$ cat src/rtl/game_pkg.sv
// Shared types and encodings for the multi-channel counter game.
package game_pkg;

  typedef enum logic [1:0] {
    IDLE = 2'b00,
    PLAY = 2'b01,
    OVER = 2'b10
  } game_state_e;

  localparam logic [1:0] MODE_UP1 = 2'b00;
  localparam logic [1:0] MODE_UPS = 2'b01;
  localparam logic [1:0] MODE_DN1 = 2'b10;
  localparam logic [1:0] MODE_DNS = 2'b11;

  localparam logic [1:0] WHO_NONE = 2'b00;
  localparam logic [1:0] WHO_LOS  = 2'b01;
  localparam logic [1:0] WHO_WIN  = 2'b10;

endpackage

$ cat src/rtl/step_counter.sv
// One wrapping game counter: +1, +STEP, -1 or -STEP per enabled edge.
module step_counter
  import game_pkg::*;
#(
  parameter int WIDTH = 4,
  parameter int STEP  = 2
) (
  input  logic             clk,
  input  logic             reset,
  input  logic             init,
  input  logic             clear,
  input  logic             en,
  input  logic [1:0]       mode,
  input  logic [WIDTH-1:0] load,
  output logic [WIDTH-1:0] count
);

  localparam logic [WIDTH-1:0] ONE    = WIDTH'(1);
  localparam logic [WIDTH-1:0] STEP_V = WIDTH'(STEP);

  logic [WIDTH-1:0] count_next;

  always_comb begin
    count_next = count;
    case (mode)
      MODE_UP1: count_next = count + ONE;
      MODE_UPS: count_next = count + STEP_V;
      MODE_DN1: count_next = count - ONE;
      MODE_DNS: count_next = count - STEP_V;
      default:  count_next = count;
    endcase
  end

  always_ff @(posedge clk) begin
    if (reset)      count <= '0;
    else if (init)  count <= load;
    else if (clear) count <= '0;
    else if (en)    count <= count_next;
  end

endmodule

$ cat src/rtl/game_arena.sv
// N-channel counter game: per-channel counters and scores, with a central
// FSM that ends the game on the first score limit and waits for a host ack.
module game_arena
  import game_pkg::*;
#(
  parameter int N_CH        = 2,
  parameter int WIDTH       = 4,
  parameter int STEP        = 2,
  parameter int SCORE_W     = 4,
  parameter int SCORE_LIMIT = 15
) (
  input  logic                                    clk,
  input  logic                                    reset,
  input  logic                                    init,
  input  logic                                    start,
  input  logic                                    ack,
  input  logic [N_CH-1:0]                         en,
  input  logic [2*N_CH-1:0]                       control,
  input  logic [WIDTH*N_CH-1:0]                   load,
  output logic [WIDTH*N_CH-1:0]                   count,
  output logic [N_CH-1:0]                         win,
  output logic [N_CH-1:0]                         los,
  output logic [SCORE_W*N_CH-1:0]                 wins,
  output logic [SCORE_W*N_CH-1:0]                 losses,
  output logic [1:0]                              state,
  output logic                                    gameover,
  output logic [((N_CH > 1) ? $clog2(N_CH) : 1)-1:0] who_ch,
  output logic [1:0]                              who_kind
);

  localparam int CH_W = (N_CH > 1) ? $clog2(N_CH) : 1;
  localparam logic [SCORE_W-1:0] SCORE_MAX = '1;
  localparam logic [SCORE_W-1:0] LIMIT     = SCORE_W'(SCORE_LIMIT);

  function automatic logic [SCORE_W-1:0] sat_inc(input logic [SCORE_W-1:0] v);
    return (v == SCORE_MAX) ? v : v + SCORE_W'(1);
  endfunction

  game_state_e       state_q, state_next;
  logic              play, clear, any_hit;
  logic [N_CH-1:0]   step_en, hit_win, hit_los;
  logic [CH_W-1:0]   who_ch_next;
  logic [1:0]        who_kind_next;

  assign play    = (state_q == PLAY);
  assign clear   = (state_q == OVER) && ack;
  assign step_en = play ? en : '0;

  for (genvar i = 0; i < N_CH; i++) begin : g_ch
    logic [WIDTH-1:0]   cnt;
    logic [SCORE_W-1:0] wins_r, losses_r, wins_inc, losses_inc;
    logic               win_r, los_r, all_ones, is_zero;

    step_counter #(.WIDTH(WIDTH), .STEP(STEP)) u_cnt (
      .clk   (clk),
      .reset (reset),
      .init  (init),
      .clear (clear),
      .en    (step_en[i]),
      .mode  (control[2*i +: 2]),
      .load  (load[WIDTH*i +: WIDTH]),
      .count (cnt)
    );

    // Scoring looks at the count before this edge's update.
    assign all_ones   = &cnt;
    assign is_zero    = ~|cnt;
    assign wins_inc   = sat_inc(wins_r);
    assign losses_inc = sat_inc(losses_r);
    assign hit_win[i] = step_en[i] && all_ones && (wins_inc == LIMIT);
    assign hit_los[i] = step_en[i] && is_zero && (losses_inc == LIMIT);

    always_ff @(posedge clk) begin
      if (reset || init || clear) begin
        wins_r   <= '0;
        losses_r <= '0;
        win_r    <= 1'b0;
        los_r    <= 1'b0;
      end else if (step_en[i]) begin
        if (all_ones) begin
          win_r  <= 1'b1;
          los_r  <= 1'b0;
          wins_r <= wins_inc;
        end else if (is_zero) begin
          win_r    <= 1'b0;
          los_r    <= 1'b1;
          losses_r <= losses_inc;
        end else begin
          win_r <= 1'b0;
          los_r <= 1'b0;
        end
      end
    end

    assign count[WIDTH*i +: WIDTH]    = cnt;
    assign wins[SCORE_W*i +: SCORE_W]   = wins_r;
    assign losses[SCORE_W*i +: SCORE_W] = losses_r;
    assign win[i] = win_r;
    assign los[i] = los_r;
  end

  // Walk downward so the lowest hitting channel is the one that sticks.
  always_comb begin
    any_hit       = 1'b0;
    who_ch_next   = '0;
    who_kind_next = WHO_NONE;
    for (int i = N_CH - 1; i >= 0; i--) begin
      if (hit_win[i] || hit_los[i]) begin
        any_hit       = 1'b1;
        who_ch_next   = CH_W'(i);
        who_kind_next = hit_win[i] ? WHO_WIN : WHO_LOS;
      end
    end
  end

  always_comb begin
    state_next = state_q;
    if (init) begin
      state_next = IDLE;
    end else begin
      case (state_q)
        IDLE:    if (start)   state_next = PLAY;
        PLAY:    if (any_hit) state_next = OVER;
        OVER:    if (ack)     state_next = IDLE;
        default: state_next = IDLE;
      endcase
    end
  end

  always_ff @(posedge clk) begin
    if (reset) state_q <= IDLE;
    else       state_q <= state_next;
  end

  always_ff @(posedge clk) begin
    if (reset || init || clear) begin
      who_ch   <= '0;
      who_kind <= WHO_NONE;
    end else if (play && any_hit) begin
      who_ch   <= who_ch_next;
      who_kind <= who_kind_next;
    end
  end

  assign state    = state_q;
  assign gameover = (state_q == OVER);

endmodule

$ cat config.mk
export PLATFORM = ihp-sg13g2
export DESIGN_NAME = game_arena
export DESIGN_NICKNAME = d
export VERILOG_FILES = /design/src/rtl/game_pkg.sv /design/src/rtl/step_counter.sv /design/src/rtl/game_arena.sv
export SDC_FILE = /design/constraint.sdc
export NUM_CORES = 1
export LEC_CHECK = 0
export CORE_MARGIN = 20
export CORE_UTILIZATION = 45
export CTS_CLUSTER_SIZE = 4
export DETAILED_ROUTE_END_ITERATION = 7
export DONT_BUFFER_PORTS = 1
export PLACE_DENSITY = 0.7
export SLEW_MARGIN = 20
export SYNTH_ARGS = -nofsm -noshare
export SYNTH_HDL_FRONTEND = slang
export SYNTH_SLANG_ARGS = --single-unit
$ cat constraint.sdc
create_clock -name clk -period 1.47 [get_ports clk]
set_clock_uncertainty 0.05 [all_clocks]
set_input_delay 0.441 -clock clk [delete_from_list [all_inputs] [get_ports clk]]
set_output_delay 0.441 -clock clk [all_outputs]
set_load 0.01 [all_outputs]
==> run metrics, run 1 <==
Vias/cell 5.57; I/O Buffers 0; Starting Density slightly below 50%; final setup fails 0; status finished clean; Slew Limit Fails 0; Worst EP required 0.98 ns; first-pass GRT wire length 10600 um; post-cts resize count 0; I/O Pins 53; nets@finish 300; crit path DAT roughly 0.80 ns; RSZ-0062 raised after global routing false; CTS Sinks 33; Final Hold Viols 0; Post-CTS Hold Buffers 0; max-fanout violation count 0; Synth top area share 45.5%; H-tree depth 3; Area Growth Syn to Fin 12.2%; max-cap violation count 0; area leader, netlist dfrbpq_1; # diodes 0; clock root buffer buf_4; grt ovf 0; Mapped Cells approximately 230; Power Density 460 nW/um^2; clock power share 25.6%; clock buffer depth 2; Synth Area per Inst 15.2 sq um; Die W 129 um; Area contributors post-synth dfrbpq_1 46%, a21oi_1 6.9%, nand2_1 5.9%; Final Cycle Share 87.6%; Std-Cell Rows 22; CP Capture Type output pin; ratio of cells with drive above 1 in the final layout under 10%; CTS buffer count 9; tap cells 0; Reg clk slew, reported paths 0.04 ns; Tmin final ~1.3 ns; postcts setup bufs 0; switching pwr around 310 uW; pin count of the biggest net entering global routing 17; Peak VDD IR 2230 uV; Worst-Margin Slew 0.250 ns; clock latency on the worst-skew pair 0.22 ns; final setup TNS 0 ns; final estimated routing congestion in global placement 0.505; main combinational cell family by area after synthesis simple AND/OR/NAND/NOR gates; simple-gate portion of the synthesized area 32.4%; count of different cell masters after synthesis 29; drt total wl 6900 um; combinational power share 6.2%; CP startpoint kind flop; critical path fanouts, max 5; xor/xnor cell area share of the yosys netlist less than 1%; CP Class flop to output pin; CTS tree done; switch share roughly 17%; vias between 1500 and 2000; Yosys Warn Count 1; Die ar. 16600 sq um; final worst slack about 0.18 ns; Worst slew margin 90.0%; Compound-Gate Fraction of Synth Area 11.4%; DRC viols 0; Seq pwr share 68.2%; synthesized flop and latch total 33; Final ANT Viol Nets 0; Global Route Usage Sum 6.01%; static leakage 220 nW; Die H 129 um; post-synthesis mux area share 5.62%; Final HPWL DP around 5400 um; ys flop type dfrbpq_1; Internal 1.52 mW; first-iteration detailed-routing DRC count 56; sequential fraction of the synthesis area 45.5%; drt wl/cell 24.1 um; initial antenna violation count 0; first drt pass iteration count 4; vias in the first global route 1598; Post-Syn Area 3550 sq um; core area 7340 sq um; Hold Path Class input pin to flop; pre-CTS WS 0.109 ns; fmax 776 MHz
[final cells by class]
type                            instances  area (sq um)
Fill cell                             424          3360
Multi-Input combinational cell        179          1790
Sequential cell                        33          1620
Tie cell                               33           240
Clock buffer                            9           131
Timing Repair Buffer                   16           127
Inverter                                9          49.0
Clock inverter                          7          38.1
[synth_stat cells, types with 2 or more instances]
| master | number |
|---|---|
| nor4_2 | 2 |
| nand2b_1 | 3 |
| nand3b_1 | 3 |
| nand4_1 | 5 |
| nor2_1 | 21 |
| o21ai_1 | 3 |
| buf_1 | 9 |
| and3_1 | 3 |
| dfrbpq_1 | 33 |
| nand2_1 | 29 |
| xnor2_1 | 2 |
| and4_1 | 4 |
| a21oi_1 | 27 |
| nand3_1 | 7 |
| buf_4 | 2 |
| nor2b_2 | 4 |
| a21oi_2 | 2 |
| a21o_1 | 3 |
| nor2_2 | 2 |
| nor2b_1 | 17 |
| mux2_1 | 11 |
| a22oi_1 | 6 |
| nor4_1 | 5 |
| nor3_1 | 11 |
| inv_1 | 9 |
| and2_1 | 6 |
| or2_1 | 2 |
[stage by stage]
| stage | hold WS (ns) | std cells | cell area (sq um) | total power [mW] | utilization, % |
|---|---|---|---|---|---|
| finish | 0.227 | 286 | 3990 | 1.83 | 54.3 |
| floorplan | 0.226 | 265 | 3780 | 1.36 | - |
| global route | 0.212 | 286 | 3990 | 1.91 | 54.3 |
| CTS | 0.215 | 286 | 3990 | 1.85 | 54.3 |
| detailed placement | 0.284 | 270 | 3820 | 1.38 | 52.0 |
| global placement | 0.283 | 270 | 3820 | 1.38 | 52.0 |
[sequential cells by signal (all words and copies together) (netlist names)]
signal            cells
g_ch.los_r            2
g_ch.losses_r         8
g_ch.u_cnt.count      8
g_ch.win_r            2
g_ch.wins_r           8
state                 2
who_ch                1
who_kind              2
[per-layer routing]
metal	wire length, um	up-vias	track usage, %	part of all wire [%]
Metal3	3020	13	9.38	44
Metal1	-	901	-	-
Metal4	66	0	0	0.96
Metal5	0	-	0	0
Metal2	3810	679	15.3	55
[layout by cell type, fill, tap and decap left out, drive strengths merged, types with 7 or more instances in the layout]
cell type	count
tiehi	33
nor2	23
mux2	11
nand2	29
a21oi	29
nor3	11
buf	25
nor2b	21
nand3	7
nor4	7
inv	16
dfrbpq	33
[worst paths after layout]
check | start | end | slack, ns | cells past startpoint
worst max-delay path | state[1]$_SDFFE_PP0P_ | gameover | 0.18 | 2
worst min-delay path | reset | g_ch[0].u_cnt.count[2]$_SDFFE_PP0P_ | 0.23 | 1
worst max register to register | state[0]$_SDFFE_PP0P_ | g_ch[0].losses_r[3]$_SDFFE_PP0P_ | 0.22 | 6
worst min register to register | g_ch[1].los_r$_SDFFE_PP0P_ | g_ch[1].los_r$_SDFFE_PP0P_ | 0.28 | 2
[worst max-delay path, stage by stage (launching register included)]
cell and delay, ns:
dfrbpq_1 0.26, nor2b_1 0.18, buf_1 0.14
[power groups by stage]
stage / sequential [mW] / combinational, mW / clock [mW]
3_3_place_gp: 1.27 / 0.110 / 0
3_5_place_dp: 1.27 / 0.112 / 0
4_1_cts: 1.25 / 0.113 / 0.489
2_1_floorplan: 1.26 / 0.0937 / 0
6_report: 1.25 / 0.113 / 0.469
5_1_grt: 1.25 / 0.129 / 0.529
[logic make-up after synthesis]
family	count (synthesis)
other	1
flip-flops	33
AO/OA/AOI/OAI	41
XOR/XNOR	2
buffers and inverters	20
AND/OR/NAND/NOR	125
multiplexers	11
(Power assumes the default switching activity.)
==> run 2, diff against run 1 <==
Settings changed: CORE_UTILIZATION 45 to 47, PLACE_DENSITY 0.7 to 0.73, SKIP_LAST_GASP from default to 1.
==> run 2 against run 1 <==
Compared with the run above: worst hold slack worse by 0.0075 ns; sequential share of layout area up 0.056 points; core utilization up 1.1 points; largest power group unchanged.
==> run metrics, run 2 (synthesized netlist as in run 1, its figures left out) <==
status finished clean; Final Cycle Share between 80% and 90%; CTS buffer count 9; Non-Filler Instances 286; drt total wl 6630 um; Filler cells 420; drt wl/cell roughly 23 um; Slew Limit Fails 0; vias in the first global route 1652; Reg clk slew, reported paths 0.04 ns; clock buffer depth 2; I/O Buffers 0; Die H 127 um; Final HPWL DP 5250 um; Tmin final 1.30 ns; clock root buffer buf_4; pin count of the biggest net entering global routing 17; I/O Pins 53; max-cap violation count 0; largest registers g_ch.losses_r: 8 flops, g_ch.u_cnt.count: 8 flops, g_ch.wins_r: 8 flops; final core utilization 55.4%; RSZ-0062 raised after global routing false; Internal 1.52 mW; final estimated routing congestion in global placement 0.510; Vias/cell about 5.7; Seq pwr share 68.1%; Post-CTS Hold Buffers 0; post-cts resize count 0; Std-Cell Rows 22; clock latency on the worst-skew pair 0.23 ns; CP Class flop to output pin; Worst slew margin between 80% and 90%; Seq. cell area 1620 sq um; Starting Density 49.4%; max-fanout violation count 0; tap cells 0; CP startpoint kind flop; final setup fails 0; hold depth 1; CTS tree done; Power Density 462 nW/um^2; CP Capture Type output pin; first drt pass iteration count 4; # diodes 0; placed cells 270; Die ar. 16100 sq um; H-tree depth 3; CTS Sinks 33; switching pwr 315 uW; Final Hold Viols 0; most frequent cells in the layout 33 x dfrbpq_1, 33 x tiehi, 29 x nand2_1; clock power share 25.8%; cells on worst reg2reg path 5; initial antenna violation count 0; Final ANT Viol Nets 0; vias 1623; Global Route Usage Sum 6.05%; fmax 770 MHz; Hold Path Class input pin to flop; first-iteration detailed-routing DRC count between 90 and 100; ratio of cells with drive above 1 in the final layout 7.69%; DRC viols 0; Worst-Margin Slew approximately 0.27 ns; combinational power share 6.1%; postcts setup bufs 0; critical path fanouts, max 5; multi-input logic area roughly 1800 sq um; Die W 127 um; Worst EP required around 0.98 ns; grt ovf 0; Area Growth Syn to Fin 12.1%; static leakage 210 nW; crit path DAT 0.81 ns; nets@finish 300; Peak VDD IR 2190 uV; final setup TNS 0 ns; first-pass GRT wire length 10600 um; core area 7190 sq um; switch share 17.2%
==> run 2: metrics by stage <==
step | power (mW) | hold WS [ns] | area [sq um] | worst slack (ns)
3_3_place_gp | 1.38 | 0.286 | 3810 | 0.0767
3_5_place_dp | 1.38 | 0.291 | 3810 | 0.0570
5_1_grt | 1.90 | 0.201 | 3980 | 0.0578
6_report | 1.84 | 0.219 | 3980 | 0.171
4_1_cts | 1.85 | 0.214 | 3980 | 0.136
2_1_floorplan | 1.36 | 0.226 | 3780 | 0.198
==> run 2: cell type report <==
type | instances | area share (%)
multi-input cells | 179 | 44.8
flip-flops and latches | 33 | 40.6
repair buffers | 16 | 3.05
clock buffers | 9 | 3.28
tie cells | 33 | 6.02
inverters | 9 | 1.23
clock inverters | 7 | 0.957
==> run 2: critical path: stages (launching register included) <==
cell and delay (ns):
dfrbpq_1 0.26, nor2b_1 0.17, buf_1 0.14
==> run 2: power groups by stage <==
| stage | combinational (mW) | sequential, mW | clock, mW |
|---|---|---|---|
| after global placement | 0.109 | 1.27 | 0 |
| after detailed placement | 0.111 | 1.27 | 0 |
| after CTS | 0.112 | 1.25 | 0.485 |
| after global routing | 0.127 | 1.25 | 0.522 |
| final | 0.113 | 1.25 | 0.474 |
| after floorplan | 0.0937 | 1.26 | 0 |
==> run 2: final timing paths <==
check,start,end,slack (ns)
worst max-delay path,state[1]$_SDFFE_PP0P_,gameover,0.17
worst min-delay path,reset,g_ch[1].u_cnt.count[1]$_SDFFE_PP0P_,0.22
worst max register to register,state[0]$_SDFFE_PP0P_,who_kind[1]$_SDFFE_PP0P_,0.19
worst min register to register,g_ch[1].los_r$_SDFFE_PP0P_,g_ch[1].los_r$_SDFFE_PP0P_,0.29
==> run 2: metal layers <==
metal / vias up / track usage, % / wire length [um]
Metal1: 899 / - / -
Metal5: - / 0 / 0
Metal2: 696 / 16.4 / 3760
Metal4: 0 / 0.178 / 146
Metal3: 28 / 8.65 / 2720
==> run 3, diff against run 2 <==
==> constraint.sdc (replaced) <==
create_clock -name clk -period 1.47 [get_ports clk]
set_clock_uncertainty 0.05 [all_clocks]
set_input_delay 0.3675 -clock clk [delete_from_list [all_inputs] [get_ports clk]]
set_output_delay 0.3675 -clock clk [all_outputs]
set_load 0.01 [all_outputs]
==> run 3 against run 2 <==
Compared with the run above: non-clock buffer count is the same; design area is essentially flat; register-to-register slack lost 0.03 ns; critical endpoint is now who_kind[1]$_SDFFE_PP0P_.
==> run metrics, run 3 (synthesized netlist as in run 1, its figures left out) <==
WL Metal3 2690 um; Worst EP required approximately 1.5 ns; Starting Density 49.4%; Final HPWL DP between 5000 and 6000 um; Filler cells about 420; status finished clean; Worst slew margin 89.8%; crit path DAT 1.37 ns; Global Route Usage Sum 6.09%; Metal2 Wirelength between 4000 and 5000 um; most frequent cells in the layout 33 x dfrbpq_1, 33 x tiehi, 29 x nand2_1; vias in the first global route 1607; Die H 127 um; max-fanout violation count 0; nets@finish 300; crit-path cells nand3b_1, buf_1, a21oi_1, nand3b_1, a21oi_1; DRC viols 0; postcts setup bufs 0; final setup TNS 0 ns; Die ar. around 16000 sq um; Area Growth Syn to Fin 12.0%; CTS tree done; Slew Limit Fails 0; Final ANT Viol Nets 0; ratio of cells with drive above 1 in the final layout 7.34%; critical path depth in cells 5; Peak VDD IR 3120 uV; CP max stage cell nand3b_1; first drt pass iteration count 4; Hold Path Class input pin to flop; vias 1609; Vias/cell 5.63; largest delay contributor family on the critical path simple AND/OR/NAND/NOR gates; pin count of the biggest net entering global routing 17; RSZ-0062 raised after global routing false; Final Cycle Share 89.1%; Final Hold Viols 0; largest registers g_ch.losses_r: 8 flops, g_ch.u_cnt.count: 8 flops, g_ch.wins_r: 8 flops; clock buffer depth 2; Tot Pwr 1.84 mW; clock root buffer buf_4; Reg clk slew, reported paths about 0.050 ns; core area just over 7000 sq um; first-pass GRT wire length about 11000 um; Post-CTS Hold Buffers 0; CP Class flop to flop; CTS buffer count 9; final core utilization 55.4%; tap cells 0; I/O Buffers 0; first-iteration detailed-routing DRC count 70; Die W 127 um; drt total wl 6740 um; fmax 764 MHz; grt ovf 0; crit-path max cell delay 0.28 ns; Metal4 WL post-DR just under 40 um; final estimated routing congestion in global placement 0.503; Tmin final 1.31 ns; # diodes 0; final setup fails 0; Power Density ~460 nW/um^2; Std-Cell Rows 22; initial antenna violation count 0; H-tree depth 3; drt wl/cell 23.6 um; worst hold slack roughly 0.15 ns; CP Capture Type flop; WP buf/inv 1; cells on worst reg2reg path 5; static leakage 208 nW; hold depth 1; CTS Sinks 33; critical path fanouts, max 7; CP startpoint kind flop; I/O Pins 53; Worst-Margin Slew 0.257 ns; clock latency on the worst-skew pair 0.22 ns; max-cap violation count 0; post-cts resize count 0
## run 3: changes by cell type in the layout (fill, tap and decap cells not counted)
cell,delta
buf_2,-1
buf_1,+1
## run 3: worst paths after layout
path                                                  from                                  end  slack [ns]
worst max-delay path                 state[0]$_SDFFE_PP0P_             who_kind[1]$_SDFFE_PP0P_        0.16
worst min-delay path                                 reset  g_ch[0].u_cnt.count[2]$_SDFFE_PP0P_        0.15
worst max register to register       state[0]$_SDFFE_PP0P_             who_kind[1]$_SDFFE_PP0P_        0.16
worst min register to register  g_ch[1].los_r$_SDFFE_PP0P_           g_ch[1].los_r$_SDFFE_PP0P_        0.29
## run 3: worst reg2reg max path: cells and delay by family, from the launching register on
| kind | cells | stage delay (ns) |
|---|---|---|
| simple gates | 2 | 0.41 |
| compound gates | 2 | 0.27 |
| flops | 1 | 0.27 |
| buf+inv | 1 | 0.20 |
## run 3: metal layers
| layer | share of wire (%) | global-route usage (%) | vias to the layer above |
|---|---|---|---|
| Metal5 | 0 | 0 | - |
| Metal1 | - | - | 897 |
| Metal2 | 60 | 17.2 | 697 |
| Metal4 | 0.58 | 0 | 2 |
| Metal3 | 40 | 8.34 | 13 |
## run 3: area by class of cell
type / instances / area [sq um] / share of cell area, %
Clock inverter: 7 / 38.1 / 0.958
Timing Repair Buffer: 16 / 120 / 3.01
Tie cell: 33 / 240 / 6.02
Multi-Input combinational cell: 179 / 1790 / 44.9
Clock buffer: 9 / 131 / 3.28
Sequential cell: 33 / 1620 / 40.6
Inverter: 9 / 49.0 / 1.23
## run 3: per-stage QoR
stage                     worst slack (ns)  instance area [sq um]  instances
after CTS                            0.167                   3980        286
after global placement               0.167                   3810        270
final                                0.160                   3980        286
after detailed placement             0.127                   3810        270
after floorplan                      0.272                   3780        265
after global routing                0.0669                   3980        286
## run 3: where the power goes
group	internal, mW	switching [mW]
clock network	0.238	0.234
logic	0.0533	0.0636
registers	1.23	0.0178
total	1.52	0.315
